===== src/rtl/sipo_word_assembler_if.sv =====
// Handshake/bus bundle between the serial source, the word consumer and sipo_word_assembler.
// master: stimulus/consumer side; slave: the assembler itself.
interface sipo_word_assembler_if #(
    parameter int WIDTH = 16
);
    logic             sin;
    logic             sin_valid;
    logic             clr;
    logic             dout_ack;
    logic [WIDTH-1:0] dout;
    logic             dout_valid;
    logic             busy;
    logic             overrun;
    logic             parity_err;

    modport master (
        output sin, sin_valid, clr, dout_ack,
        input  dout, dout_valid, busy, overrun, parity_err
    );

    modport slave (
        input  sin, sin_valid, clr, dout_ack,
        output dout, dout_valid, busy, overrun, parity_err
    );
endinterface


===== src/rtl/sipo_word_assembler.sv =====
// Serial-in parallel-out word assembler with VALID/ACK output register and sticky overrun.
// Optional even-parity bit after each word when PARITY_CHECK_EN is defined.
module sipo_word_assembler #(
    parameter int WIDTH     = 16,
    parameter bit MSB_FIRST = 1'b1
) (
    input  logic                  i_clk,
    input  logic                  i_rst_n,
    sipo_word_assembler_if.slave  bus
);
    localparam int               CNT_W = $clog2(WIDTH);
    localparam logic [CNT_W-1:0] LAST  = CNT_W'(WIDTH - 1);

    typedef enum logic [1:0] {
        ST_IDLE,
        ST_SHIFT,
        ST_PARITY
    } state_t;

    state_t           r_state;
    logic [CNT_W-1:0] r_count;
    logic [WIDTH-1:0] r_shift;
    logic [WIDTH-1:0] r_dout;
    logic             r_dout_valid;
    logic             r_overrun;
    logic             r_parity_err;

    logic             w_sample;
    logic             w_last_bit;
    logic             w_complete;
    logic             w_parity_bad;
    logic [WIDTH-1:0] w_next_shift;
    logic [WIDTH-1:0] w_word;

    assign w_sample   = bus.sin_valid && !bus.clr;
    assign w_last_bit = (r_state != ST_PARITY) && (r_count == LAST);

    // NOTE: every always_comb output gets a default first so no path can infer a latch.
    always_comb begin
        w_next_shift = r_shift;
        w_word       = r_shift;
        w_complete   = 1'b0;
        w_parity_bad = 1'b0;

        if (MSB_FIRST) w_next_shift = {r_shift[WIDTH-2:0], bus.sin};
        else           w_next_shift = {bus.sin, r_shift[WIDTH-1:1]};

`ifdef PARITY_CHECK_EN
        // Data bits are already in r_shift; the current bit is the parity bit.
        w_word = r_shift;
        if (w_sample && r_state == ST_PARITY) begin
            if ((^r_shift) ^ bus.sin) w_parity_bad = 1'b1;
            else                      w_complete   = 1'b1;
        end
`else
        w_word     = w_next_shift;
        w_complete = w_sample && w_last_bit;
`endif
    end

    // NOTE: sequential state uses non-blocking assignments so all registers update together.
    always_ff @(posedge i_clk or negedge i_rst_n) begin
        if (!i_rst_n) begin
            r_state      <= ST_IDLE;
            r_count      <= '0;
            r_shift      <= '0;
            r_dout       <= '0;
            r_dout_valid <= 1'b0;
            r_overrun    <= 1'b0;
            r_parity_err <= 1'b0;
        end else begin
            r_parity_err <= w_parity_bad;

            if (bus.clr) begin
                r_state   <= ST_IDLE;
                r_count   <= '0;
                r_overrun <= 1'b0;
            end else if (bus.sin_valid) begin
                if (r_state == ST_PARITY) begin
                    r_state <= ST_IDLE;
                end else begin
                    r_shift <= w_next_shift;
                    if (w_last_bit) begin
                        r_count <= '0;
`ifdef PARITY_CHECK_EN
                        r_state <= ST_PARITY;
`else
                        r_state <= ST_IDLE;
`endif
                    end else begin
                        r_count <= r_count + 1'b1;
                        r_state <= ST_SHIFT;
                    end
                end
            end

            // A completing word may replace DOUT only if the old one is gone or leaving now.
            if (w_complete) begin
                if (!r_dout_valid || bus.dout_ack) begin
                    r_dout       <= w_word;
                    r_dout_valid <= 1'b1;
                end else begin
                    r_overrun    <= 1'b1;
                end
            end else if (r_dout_valid && bus.dout_ack) begin
                r_dout_valid <= 1'b0;
            end
        end
    end

    assign bus.dout       = r_dout;
    assign bus.dout_valid = r_dout_valid;
    assign bus.busy       = (r_count != '0) || (r_state == ST_PARITY);
    assign bus.overrun    = r_overrun;
`ifdef PARITY_CHECK_EN
    assign bus.parity_err = r_parity_err;
`else
    assign bus.parity_err = 1'b0;
`endif
endmodule

===== src/flat_wrapper.sv =====
// flat-port wrapper written by rule: the top's interface ports become plain ports
module sipo_word_assembler_flat 
#(
    parameter int WIDTH     = 16,
    parameter bit MSB_FIRST = 1'b1
)
  (i_clk, i_rst_n, bus_sin, bus_sin_valid, bus_clr, bus_dout_ack, bus_dout, bus_dout_valid, bus_busy, bus_overrun, bus_parity_err);
  sipo_word_assembler_if #(.WIDTH(WIDTH)) bus_i ();
  input  logic i_clk;
  input  logic i_rst_n;
  input wire logic [$bits(bus_i.sin)-1:0] bus_sin;
  input wire logic [$bits(bus_i.sin_valid)-1:0] bus_sin_valid;
  input wire logic [$bits(bus_i.clr)-1:0] bus_clr;
  input wire logic [$bits(bus_i.dout_ack)-1:0] bus_dout_ack;
  output wire logic [$bits(bus_i.dout)-1:0] bus_dout;
  output wire logic [$bits(bus_i.dout_valid)-1:0] bus_dout_valid;
  output wire logic [$bits(bus_i.busy)-1:0] bus_busy;
  output wire logic [$bits(bus_i.overrun)-1:0] bus_overrun;
  output wire logic [$bits(bus_i.parity_err)-1:0] bus_parity_err;
  assign bus_i.sin = bus_sin;
  assign bus_i.sin_valid = bus_sin_valid;
  assign bus_i.clr = bus_clr;
  assign bus_i.dout_ack = bus_dout_ack;
  assign bus_dout = bus_i.dout;
  assign bus_dout_valid = bus_i.dout_valid;
  assign bus_busy = bus_i.busy;
  assign bus_overrun = bus_i.overrun;
  assign bus_parity_err = bus_i.parity_err;
  sipo_word_assembler #(.WIDTH(WIDTH), .MSB_FIRST(MSB_FIRST)) u_core (.i_clk(i_clk), .i_rst_n(i_rst_n), .bus(bus_i));
endmodule

===== config.mk =====
export PLATFORM = ihp-sg13g2
export DESIGN_NAME = sipo_word_assembler_flat
export DESIGN_NICKNAME = d
export VERILOG_FILES = /design/src/rtl/sipo_word_assembler_if.sv /design/src/rtl/sipo_word_assembler.sv /design/src/flat_wrapper.sv
export SDC_FILE = /design/constraint.sdc
export NUM_CORES = 1
export LEC_CHECK = 0
export BUFFER_PORTS_ARGS = -buffer_cell sg13g2_buf_2
export CAP_MARGIN = 20
export CORE_UTILIZATION = 54
export DETAILED_ROUTE_END_ITERATION = 10
export PLACE_DENSITY = 0.81
export SYNTH_ARGS = -nofsm -noshare
export SYNTH_HDL_FRONTEND = slang
export SYNTH_SLANG_ARGS = --single-unit
export TNS_END_PERCENT = 20

===== constraint.sdc =====
create_clock -name i_clk -period 1.66 [get_ports i_clk]
set_input_delay 0.332 -clock i_clk [delete_from_list [all_inputs] [get_ports i_clk]]
set_output_delay 0.332 -clock i_clk [all_outputs]
set_load 0.02 [all_outputs]

## Word level (Yosys, flattened, before mapping)

Cells that the tools add are included.

| operators by class | value |
|---|---|
| add/sub/neg operators | 1 |
| eq/ne operators | 5 |
| muxes and demuxes | 14 |
| bitwise gates (word level) | 2 |
| reduce and logical (&&, ||, !) cells | 15 |

Operators with widths:

| operator | number |
|---|---|
| 4-bit 2-to-1 mux | 4 |
| 1-bit 2-to-1 mux | 7 |
| 2-bit 2-to-1 mux | 3 |
| 2-bit inequality test (second input constant) | 3 |
| 2-bit AND reduction | 3 |
| 4-bit by 1-bit adder with 4-bit output (second input constant) | 1 |
| 4-bit equality test (second input constant) | 1 |
| 1-bit logical AND | 4 |
| 2-bit nonzero test | 2 |
| 4-bit nonzero test | 1 |
| 3-bit AND reduction | 1 |
| 2-bit equality test (second input constant) | 1 |
| 1-bit logical NOT | 2 |
| 1-bit logical OR | 2 |
| 1-bit inverter | 2 |

| storage, ports and cells | value |
|---|---|
| flip-flop bits (word level) | 39 |
| output and inout port bits | 20 |
| word-level logic and storage cells | 43 |

## Logic depth before layout (Yosys ltp)

Gate-level depths: netlist of run 1.

| depth | value |
|---|---|
| depth after elaboration | 6 |
| gate-level depth with buffers | 4 |
| mapped depth without buffers | 3 |

## Worst setup path before layout of run 1

Ideal clock, no wire load.

| timing | value |
|---|---|
| kind | input to register |
| from | input port bus_sin_valid |
| to | register u_core.r_dout[10] (netlist: u_core.bus.dout[10]) |
| data arrival time | 1.187 ns |
| data required time | 1.538 ns |
| slack | 0.351 ns |
| stages | 4 |
| path buffers | 1 |
| cells stage by stage | nand4_1 nor4_2 buf_8 mux2_1 |

| between the ends | value |
|---|---|
| word-level cells in the longest chain between the ends | 3 |

Ends and longest elaborated chain:

| item | RTL line | source |
|---|---|---|
| from (decl) | flat_wrapper.sv:12 | `input wire logic [$bits(bus_i.sin_valid)-1:0] bus_sin_valid;` |
| 1-bit logical AND | sipo_word_assembler.sv:35 | `assign w_sample = bus.sin_valid && !bus.clr;` |
| 1-bit logical AND | sipo_word_assembler.sv:57 | `w_complete = w_sample && w_last_bit;` |
| 2-bit AND reduction (no line) | - |  |
| to (signal assigned) | sipo_word_assembler.sv:100 | `r_dout <= w_word;` |
| to (decl) | sipo_word_assembler.sv:23 | `logic [WIDTH-1:0] r_dout;` |

Every way passes these cells.
A chain may end at the register's enable or synchronous reset.

## Worst setup path after layout of run 1

| timing | value |
|---|---|
| from | register u_core.r_count[0] |
| to | register u_core.r_dout[15] (netlist: u_core.bus.dout[15]) |

| between the ends | value |
|---|---|
| word-level cells in the longest chain between the ends | 4 |

Ends and longest elaborated chain:

| item | RTL line | source |
|---|---|---|
| from (decl) | sipo_word_assembler.sv:21 | `logic [CNT_W-1:0] r_count;` |
| from (signal assigned) | sipo_word_assembler.sv:91 | `r_count <= r_count + 1'b1;` |
| 4-bit equality test | sipo_word_assembler.sv:36 | `assign w_last_bit = (r_state != ST_PARITY) && (r_count == LAST);` |
| 1-bit logical AND | sipo_word_assembler.sv:36 |  |
| 1-bit logical AND | sipo_word_assembler.sv:57 |  |
| 2-bit AND reduction (no line) | - |  |

Every way passes these cells.

==> results of run 1 <==
## synth_stat cells
| cell | count | share of area (%) |
|---|---|---|
| buf_1 | 3 | 0.82 |
| buf_8 | 1 | 0.89 |
| dfrbpq_1 | 37 | 68 |
| inv_1 | 1 | 0.20 |
| mux2_1 | 25 | 17 |
| mux2_2 | 6 | 4.5 |
| nand2_1 | 2 | 0.55 |
| nand2b_1 | 2 | 0.68 |
| nand3_1 | 1 | 0.34 |
| nand4_1 | 1 | 0.41 |
| nor2_1 | 4 | 1.1 |
| nor2b_1 | 2 | 0.68 |
| nor4_2 | 1 | 0.82 |
| o21ai_1 | 1 | 0.34 |
| or3_2 | 1 | 0.55 |
| or4_1 | 1 | 0.55 |
| tielo | 1 | 0.27 |
| xnor2_1 | 2 | 1.1 |
| xor2_1 | 2 | 1.1 |
## stage by stage
| stage | instance area (sq um) | setup slack (ps) | hold WS (ps) | total power [uW] | cells |
|---|---|---|---|---|---|
| 3_3_place_gp | 2930 | 196 | 280 | 1630 | 125 |
| 2_1_floorplan | 2660 | 351 | 299 | 1580 | 94 |
| 5_1_grt | 3080 | 216 | 290 | 2090 | 137 |
| 6_report | 3080 | 360 | 297 | 2010 | 137 |
| 4_1_cts | 3080 | 355 | 298 | 2020 | 137 |
| 3_5_place_dp | 2930 | 193 | 289 | 1640 | 125 |
## layout make-up
type | count | area [sq um]
flip-flops and latches | 37 | 1810
fillers | 221 | 1650
multi-input cells | 51 | 791
repair buffers | 35 | 318
clock buffers | 9 | 131
clock inverters | 3 | 16.3
tie cells | 1 | 7.26
inverters | 1 | 5.44
## worst max-delay path by stage
stage                     slack, ps  cells after the start                               to                          start
after global routing            220                      4  u_core.bus.dout[15]$_DFFE_PN0P_  u_core.r_count[0]$_DFFE_PN0P_
after detailed placement        190                      5  u_core.bus.dout[15]$_DFFE_PN0P_                  bus_sin_valid
after global placement          200                      5  u_core.bus.dout[15]$_DFFE_PN0P_                  bus_sin_valid
after floorplan                 350                      4  u_core.bus.dout[10]$_DFFE_PN0P_                  bus_sin_valid
final                           360                      4  u_core.bus.dout[15]$_DFFE_PN0P_  u_core.r_count[0]$_DFFE_PN0P_
after CTS                       360                      4  u_core.bus.dout[15]$_DFFE_PN0P_  u_core.r_count[0]$_DFFE_PN0P_
## power by group through the flow
stage,Sequential (uW),Combinational (uW),Clock (uW)
finish,1490,128,388
global route,1510,141,437
global placement,1500,126,0
floorplan,1480,97.1,0
detailed placement,1510,129,0
CTS,1490,130,400
## worst min-delay path, cell delays in order (launching register included)
cell and delay (ps):
dfrbpq_1 180, nand2b_1 40, o21ai_1 40
## state kept, by name, indices dropped and copies added (netlist names)
name and cells:
u_core.bus.dout_valid 1, u_core.r_count 4, u_core.bus.overrun 1, u_core.bus.dout 16, u_core.r_shift 15
## routing by layer
metal	vias up	routed length, um	global-route usage (%)	part of all wire [%]
Metal5	-	0	0	0
Metal4	0	30	0	0.86
Metal3	4	1620	8.15	46
Metal2	336	1850	12.8	53
Metal1	439	-	-	-
## cell usage in the layout, fill, tap and decap left out, drive strengths merged
cell and count:
mux2 31, buf 44, or3 1, inv 4, nor4 1, or4 1, tielo 1, nand3 1
nand4 1, xnor2 2, nor2 4, dfrbpq 37, xor2 2, nand2b 2, nor2b 2, o21ai 1
nand2 2
## cells by family after synthesis
| group | synth area share (%) |
|---|---|
| buffers and inverters | 1.91 |
| XOR/XNOR | 2.18 |
| AND/OR/NAND/NOR | 5.66 |
| AO/OA/AOI/OAI | 0.341 |
| flip-flops | 68.1 |
| multiplexers | 21.5 |
| other | 0.273 |
==> flow_metrics.env, run 1 <==
export IMPL_status="completed"
export IMPL_num_vias=779
export IMPL_avgSynthCellArea_sq_um=28.3
export IMPL_grt_pass1_vias=911
export IMPL_path_cells="nand4_1 -> nor4_2 -> buf_2 -> mux2_2"
export IMPL_antenna_found_initial=0
export IMPL_root_buffer="buf_4"
export IMPL_synth_cell_area_sq_um=2660
export IMPL_first_iter_violations=11
export IMPL_die_w_um=105
export IMPL_core_area_sq_um=4740
export IMPL_layout_min_cycle_time_ps=1300
export IMPL_relSlewSlack_pct=85.3
export IMPL_cts_resized_gates=0
export IMPL_post_drt_wl_per_cell_um=25.6
export IMPL_cp_required_ps=1750
export IMPL_post_route_period_util_pct=78.3
export IMPL_path_buf_inv=1
export IMPL_port_buffers=24
export IMPL_grt_total_usage_pct=5.10
export IMPL_cp_arrival_ps=1390
export IMPL_drv_slew=0
export IMPL_grt_overflow=0
export IMPL_hold_class="reg -> reg"
export IMPL_p_clk_share_pct=19.3
export IMPL_grt_pass1_wl_um=5950
export IMPL_cp_end_kind="register"
export IMPL_fin_worst_skew_ps=3.47
export IMPL_hold_start="u_core.bus.overrun$_DFF_PN0_"
export IMPL_holdPathEnd="u_core.bus.overrun$_DFF_PN0_"
export IMPL_cts_tree="built"
export IMPL_final_nets=142
export IMPL_rrSetupSlack_ps=360
export IMPL_power_switching_share_pct=14.8
export IMPL_reg2reg_from="u_core.r_count[0]$_DFFE_PN0P_"
export IMPL_ant_nets=0
export IMPL_max_freq_mhz=769
export IMPL_yosys_warnings=1
export IMPL_syn_inst=94
export IMPL_power_density_nw_per_um2=651
export IMPL_power_leakage_uw=0.124
export IMPL_seqPwrFrac_pct=74.3
export IMPL_drt_pass1_iterations=3
export IMPL_hpwlAfterDp_um=2750
export IMPL_ios=26
export IMPL_die_h_um=105
export IMPL_reg2reg_depth=4
export IMPL_tightestPinTransition_ps=368
export IMPL_taps=0
export IMPL_clk_path_buf_depth=2
export IMPL_dieArea_sq_um=11100
export IMPL_ys_ff_latch=37
export IMPL_start_util_pct=56.2
export IMPL_hold_depth=2
export IMPL_grt_setup_unrepaired="no"
export IMPL_yosys_cell_types_count=19
export IMPL_avgViaCountPerCell=5.69
export IMPL_postCtsSetupBuffers=0
export IMPL_grt_max_degree=9
export IMPL_cpLargestDelayFamily="simple AND/OR/NAND/NOR gates"
export IMPL_gp_congestion=0.486
export IMPL_ir_worst_vdd_uv=2640
export IMPL_drive_above_1_share_pct=32.1
export IMPL_finalSetupViolCount=0
export IMPL_maxCapViolCount=0
export IMPL_cp_slowest_cell="nor4_2"
export IMPL_critPathMaxFanout=8
export IMPL_yosysSeqAreaShare_pct=68.1
export IMPL_num_rows=18
export IMPL_clk_pin_slew_ps=40
export IMPL_fin_util_pct=65.1
export IMPL_synth_nets=100
export IMPL_hold_violations=0
export IMPL_start_kind="register"
export IMPL_fin_setup_tns_ps=0
export IMPL_p_switching_uw=298
export IMPL_cts_sinks=37
export IMPL_htree_levels=3
export IMPL_diodes=0
export IMPL_worstSkewPairLatency_ps=210
export IMPL_combPwrFrac_pct=6.4
export IMPL_drcViolationCount=0
export IMPL_cts_buffers=9
export IMPL_drv_fanout=0
export IMPL_totalWireLength_um=3500
export IMPL_area_growth_pct=15.7
export IMPL_reg2reg_to="u_core.bus.dout[15]$_DFFE_PN0P_"
export IMPL_crit_type="reg -> reg"
export IMPL_cts_hold_buffers=0
export IMPL_internal_power_uw=1710
export IMPL_max_stage_delay_ps=290
(Power assumes the default switching activity.)
==> run 2: changes to the inputs <==
ABC_AREA = 1   (was unset)
CORE_UTILIZATION = 50   (was 54)
PLACE_DENSITY = 0.78   (was 0.81)
clock period = 1.1 ns   (was 1.66 ns; I/O delays follow)
==> run 2 against run 1 <==
Clock power is 54% higher. Die area is 9.8% higher. Hold slack worse by 110 ps. Non-clock buffer count is 11 higher. First-iteration DRC count grew to 8.0 times the previous value. Combinational power is 95% higher. Maximum frequency is 31% higher. Power is 55% higher. Register-to-register slack worse by 250 ps. Critical path depth is 2 higher. Cell area is 7.3% higher.
==> flow_metrics.env, run 2 <==
export IMPL_crit_type="reg -> reg"
export IMPL_grt_total_usage_pct=5.85
export IMPL_first_iter_violations=88
export IMPL_seqPwrFrac_pct=72.8
export IMPL_p_switching_uw=513
export IMPL_worstSkewPairLatency_ps=220
export IMPL_drcViolationCount=0
export IMPL_grt_setup_unrepaired="no"
export IMPL_synthMuxAreaShare_pct=8.33
export IMPL_reg2reg_depth=6
export IMPL_largest_reg_flops=16
export IMPL_num_vias=1122
export IMPL_combPwrFrac_pct=8.0
export IMPL_post_place_cells=178
export IMPL_ant_nets=0
export IMPL_power_leakage_uw=0.149
export IMPL_die_w_um=110
export IMPL_post_route_period_util_pct=90.0
export IMPL_power_density_nw_per_um2=941
export IMPL_drt_pass1_iterations=4
export IMPL_die_h_um=110
export IMPL_synth_top_cell_area_share_pct=64.0
export IMPL_grt_pass1_wl_um=7680
export IMPL_syn_inst=142
export IMPL_yosys_warnings=1
export IMPL_cp_slowest_cell="dfrbpq_1"
export IMPL_num_rows=19
export IMPL_avgViaCountPerCell=5.91
export IMPL_port_buffers=24
export IMPL_synth_xor_area_share_pct=0
export IMPL_yosys_cell_types_count=18
export IMPL_cts_sinks=37
export IMPL_hold_start="bus_sin"
export IMPL_cp_common_cell="buf_2"
export IMPL_cts_tree="built"
export IMPL_whs_ps=183
export IMPL_cts_buffers=9
export IMPL_power_switching_share_pct=16.5
export IMPL_postCtsSetupBuffers=0
export IMPL_avgSynthCellArea_sq_um=19.9
export IMPL_cp_arrival_ps=1090
export IMPL_status="completed"
export IMPL_yosysMostFrequentCell="nand2_1"
export IMPL_grt_overflow=0
export IMPL_hold_depth=3
export IMPL_clk_pin_slew_ps=40
export IMPL_fin_cells=190
export IMPL_taps=0
export IMPL_clk_path_buf_depth=2
export IMPL_synth_comb_area_leader="simple AND/OR/NAND/NOR gates"
export IMPL_p_clk_share_pct=19.2
export IMPL_rrSetupSlack_ps=110
export IMPL_start_util_pct=52.6
export IMPL_relSlewSlack_pct=91.3
export IMPL_synth_nets=148
export IMPL_drv_fanout=0
export IMPL_synth_compound_area_share_pct=2.56
export IMPL_htree_levels=3
export IMPL_synth_commonest_cells="39 x nand2_1, 37 x dfrbpq_1, 16 x nand4_1"
export IMPL_ir_worst_vdd_uv=6710
export IMPL_area_growth_pct=16.8
export IMPL_core_area_sq_um=5380
export IMPL_hold_class="in -> reg"
export IMPL_ys_ff_latch=37
export IMPL_fin_worst_skew_ps=2.98
export IMPL_synth_simple_area_share_pct=20.7
export IMPL_holdPathEnd="u_core.bus.dout[0]$_DFFE_PN0P_"
export IMPL_diodes=0
export IMPL_synthTopCellsByArea="dfrbpq_1 64%, nand2_1 10%, mux2_1 8.3%"
export IMPL_grt_max_degree=9
export IMPL_startpoint="u_core.r_count[0]$_DFFE_PN0P_"
export IMPL_tightestPinTransition_ps=219
export IMPL_drive_above_1_share_pct=23.2
export IMPL_internal_power_uw=2600
export IMPL_gp_congestion=0.478
export IMPL_maxCapViolCount=0
export IMPL_ios=26
export IMPL_reg2reg_to="u_core.bus.dout[13]$_DFFE_PN0P_"
export IMPL_hpwlAfterDp_um=3570
export IMPL_cp_end_kind="register"
export IMPL_start_kind="register"
export IMPL_yosysSeqAreaShare_pct=64.0
export IMPL_root_buffer="buf_4"
export IMPL_layout_min_cycle_time_ps=990
export IMPL_cp_required_ps=1200
export IMPL_post_drt_wl_per_cell_um=24.0
export IMPL_ys_flop_type="dfrbpq_1"
export IMPL_fin_setup_tns_ps=0
export IMPL_synth_largest_area_cell="dfrbpq_1"
export IMPL_drv_slew=0
export IMPL_grt_pass1_vias=1298
export IMPL_synth_cell_area_sq_um=2830
export IMPL_reg2reg_from="u_core.r_count[0]$_DFFE_PN0P_"
export IMPL_dieArea_sq_um=12200
export IMPL_totalWireLength_um=4560
export IMPL_max_stage_delay_ps=230
export IMPL_antenna_found_initial=0
export IMPL_final_nets=195
export IMPL_max_freq_mhz=1010
export IMPL_final_cell_mix="39 x nand2_1, 37 x dfrbpq_1, 31 x buf_2"
export IMPL_hold_violations=0
export IMPL_layout_commonest_cell="nand2_1"
export IMPL_finalSetupViolCount=0
export IMPL_cts_resized_gates=0
export IMPL_critPathMaxFanout=8
export IMPL_cts_hold_buffers=0
export IMPL_path_cells="nand2_2 -> nor3_2 -> buf_2 -> buf_2 -> nand4_1 -> nand2_1"
run 2: cell types whose count changed after synthesis, moves of 2 or more:
cell     change
buf_4        +2
mux2_1      -12
mux2_2       -6
buf_2        +4
xnor2_1      -2
nand2_1     +37
xor2_1       -2
inv_1        +3
a21oi_1      +3
o21ai_1      +4
nand3_1      +3
nand4_1     +15
run 2: per-stage QoR:
stage,total power (uW),area [sq um],util [%],setup slack (ps)
CTS,3130,3300,61.4,65.7
finish,3110,3310,61.5,110
floorplan,2420,2830,-,160
detailed placement,2540,3160,58.7,55.7
global route,3240,3310,61.5,27.1
global placement,2520,3160,58.7,93.5
run 2: worst max-delay path by stage:
stage | endpoint | slack (ps)
floorplan | u_core.bus.dout[10]$_DFFE_PN0P_ | 160
global placement | u_core.bus.dout[3]$_DFFE_PN0P_ | 90
detailed placement | u_core.bus.dout[14]$_DFFE_PN0P_ | 60
CTS | u_core.bus.dout[13]$_DFFE_PN0P_ | 70
global route | bus_busy | 30
finish | u_core.bus.dout[13]$_DFFE_PN0P_ | 110
run 2: cell families (layout without fill, tap and decap cells):
logic type | after synthesis | in the layout
AND/OR/NAND/NOR | 69 | 69
flip-flops | 37 | 37
buffers and inverters | 14 | 62
multiplexers | 13 | 13
AO/OA/AOI/OAI | 8 | 8
other | 1 | 1
run 2: layout make-up:
| class | count | area (sq um) |
|---|---|---|
| clock buffers | 9 | 131 |
| flip-flops and latches | 37 | 1810 |
| fillers | 274 | 2070 |
| clock inverters | 3 | 16.3 |
| multi-input cells | 90 | 894 |
| tie cells | 1 | 7.26 |
| inverters | 4 | 21.8 |
| repair buffers | 46 | 423 |
run 2: critical path: cells and delay by family, from the launching register on:
kind,cells,cell delay [ps]
flops,1,230
buf+inv,2,270
simple gates,4,350
run 2: power by group through the flow:
stage / Clock [uW] / Combinational [uW] / Sequential (uW)
after floorplan: 0 / 174 / 2250
after global placement: 0 / 239 / 2280
after detailed placement: 0 / 248 / 2290
after CTS: 614 / 252 / 2270
after global routing: 673 / 277 / 2290
final: 596 / 249 / 2270
run 2: layer usage:
layer   routed length, um  share of wire, %  vias up  GRT usage, %
Metal4                 78               1.7        0         0.356
Metal3               2000                44       15          9.02
Metal5                  0                 0        -             0
Metal2               2480                54      507          14.8
Metal1                  -                 -      600             -
==> run 3: changes to the inputs <==
CORE_MARGIN = 20   (was unset)
RECOVER_POWER = 50   (was unset)
==> run 3 against run 2 <==
Sequential share of layout area grew 0.91 points. Sequential power is essentially flat. Cell area shrank 1.5%. Die area grew 9.3%. Power grew 0.19%. Critical path depth is the same. Worst setup slack gained 9.2 ps. Sequential cell count is the same. Via count grew 4.1%. Register-to-register slack is essentially flat. Routed wire length grew 4.4%.
==> flow_metrics.env, run 3 (synthesis results as in run 2) <==
export IMPL_hold_class="in -> reg"
export IMPL_crit_type="reg -> reg"
export IMPL_fin_setup_tns_ps=0
export IMPL_core_area_sq_um=5380
export IMPL_antenna_found_initial=0
export IMPL_fin_worst_skew_ps=4.48
export IMPL_diodes=0
export IMPL_cp_required_ps=1200
export IMPL_final_nets=194
export IMPL_postCtsSetupBuffers=0
export IMPL_drt_pass1_iterations=4
export IMPL_status="completed"
export IMPL_max_stage_delay_ps=230
export IMPL_cts_resized_gates=0
export IMPL_avgViaCountPerCell=6.18
export IMPL_dieArea_sq_um=13300
export IMPL_cp_arrival_ps=1080
export IMPL_clk_pin_slew_ps=40
export IMPL_internal_power_uw=2590
export IMPL_cts_tree="built"
export IMPL_grtUsagemetal4_pct=0
export IMPL_cts_hold_buffers=0
export IMPL_root_buffer="buf_4"
export IMPL_htree_levels=3
export IMPL_grt_overflow=0
export IMPL_drcViolationCount=0
export IMPL_cts_sinks=37
export IMPL_max_freq_mhz=1020
export IMPL_grt_busiest_layer="Metal2"
export IMPL_post_drt_wl_per_cell_um=25.2
export IMPL_drv_fanout=0
export IMPL_hpwlAfterDp_um=3660
export IMPL_relSlewSlack_pct=91.1
export IMPL_p_switching_uw=524
export IMPL_drive_above_1_share_pct=19.0
export IMPL_path_buf_inv=2
export IMPL_grt_pass1_wl_um=7650
export IMPL_cp_end_kind="register"
export IMPL_combPwrFrac_pct=7.7
export IMPL_taps=0
export IMPL_tightestPinTransition_ps=223
export IMPL_metal2_usage_pct=14.6
export IMPL_grt_total_usage_pct=5.29
export IMPL_grt_setup_unrepaired="no"
export IMPL_finalSetupViolCount=0
export IMPL_cts_buffers=9
export IMPL_first_iter_violations=45
export IMPL_whs_ps=196
export IMPL_totalWireLength_um=4760
export IMPL_num_rows=19
export IMPL_clk_path_buf_depth=2
export IMPL_power_leakage_uw=0.148
export IMPL_drv_slew=0
export IMPL_grt_max_degree=9
export IMPL_cp_slowest_cell="dfrbpq_1"
export IMPL_layout_min_cycle_time_ps=981
export IMPL_p_clk_share_pct=19.3
export IMPL_cp_common_cell="buf_2"
export IMPL_seqPwrFrac_pct=73.0
export IMPL_power_switching_share_pct=16.8
export IMPL_ir_worst_vdd_uv=5620
export IMPL_maxCapViolCount=0
export IMPL_worstSkewPairLatency_ps=220
export IMPL_num_vias=1168
export IMPL_gp_congestion=0.505
export IMPL_ant_nets=0
export IMPL_post_route_period_util_pct=89.1
export IMPL_area_growth_pct=15.0
export IMPL_largest_reg_flops=16
export IMPL_final_cell_mix="39 x nand2_1, 36 x dfrbpq_1, 24 x buf_2"
export IMPL_use_metal3_pct=7.51
export IMPL_layout_commonest_cell="nand2_1"
export IMPL_port_buffers=24
export IMPL_path_cells="nand2_2 -> nor3_2 -> buf_2 -> buf_2 -> nand4_1 -> nand2_1"
export IMPL_ios=26
export IMPL_start_kind="register"
export IMPL_grt_pass1_vias=1222
export IMPL_critPathMaxFanout=8
export IMPL_die_h_um=115
export IMPL_power_density_nw_per_um2=958
export IMPL_hold_violations=0
export IMPL_cpLargestDelayFamily="simple AND/OR/NAND/NOR gates"
export IMPL_start_util_pct=52.6
export IMPL_die_w_um=115
[run 3: cell types whose count changed in the layout (fill, tap and decap cells not counted), sizes merged]
cell  before  now
buf       55   54
[run 3: layout make-up]
type                            count  area, sq um
Inverter                            4         21.8
Sequential cell                    37         1810
Timing Repair Buffer               45          370
Multi-Input combinational cell     90          894
Clock buffer                        9          131
Tie cell                            1         7.26
Fill cell                         294         2120
Clock inverter                      3         16.3
[run 3: worst paths after layout]
check                                                 from                               to  slack, ps  depth (start not counted)
max in group asynchronous                          i_rst_n    u_core.r_count[1]$_DFFE_PN0P_        360                          3
hold / removal                                     bus_sin   u_core.bus.dout[0]$_DFFE_PN0P_        200                          3
min in group asynchronous                          i_rst_n  u_core.bus.dout[14]$_DFFE_PN0P_        320                          1
setup / recovery             u_core.r_count[1]$_DFFE_PN0P_   u_core.bus.dout[8]$_DFFE_PN0P_        120                          6
setup reg to reg             u_core.r_count[1]$_DFFE_PN0P_   u_core.bus.dout[8]$_DFFE_PN0P_        120                          6
hold reg to reg            u_core.bus.dout[10]$_DFFE_PN0P_  u_core.bus.dout[10]$_DFFE_PN0P_        290                          2
[run 3: power by group through the flow]
stage	Sequential, uW	Clock [uW]	Combinational (uW)
2_1_floorplan	2250	0	174
3_3_place_gp	2280	0	229
3_5_place_dp	2290	0	242
4_1_cts	2270	624	242
5_1_grt	2300	669	266
6_report	2280	603	239
[run 3: per-stage QoR]
stage | instance area (sq um) | power [uW] | setup slack [ps] | utilization, % | std cells
CTS | 3270 | 3140 | 54.2 | 60.8 | 189
global route | 3260 | 3230 | 17.9 | 60.5 | 189
finish | 3260 | 3120 | 119 | 60.5 | 189
floorplan | 2830 | 2420 | 160 | - | 142
global placement | 3120 | 2510 | 102 | 58.1 | 177
detailed placement | 3120 | 2530 | 13.2 | 58.1 | 177
[run 3: metal layers]
metal,wire [um],up-vias
Metal1,-,599
Metal2,2600,527
Metal3,1940,42
Metal4,216,0
Metal5,0,-
[run 3: tightest hold or removal path: cells and delay by family]
kind / cells / cell delay [ps]
buffers and inverters: 1 / 60
and+or+nand+nor: 2 / 90
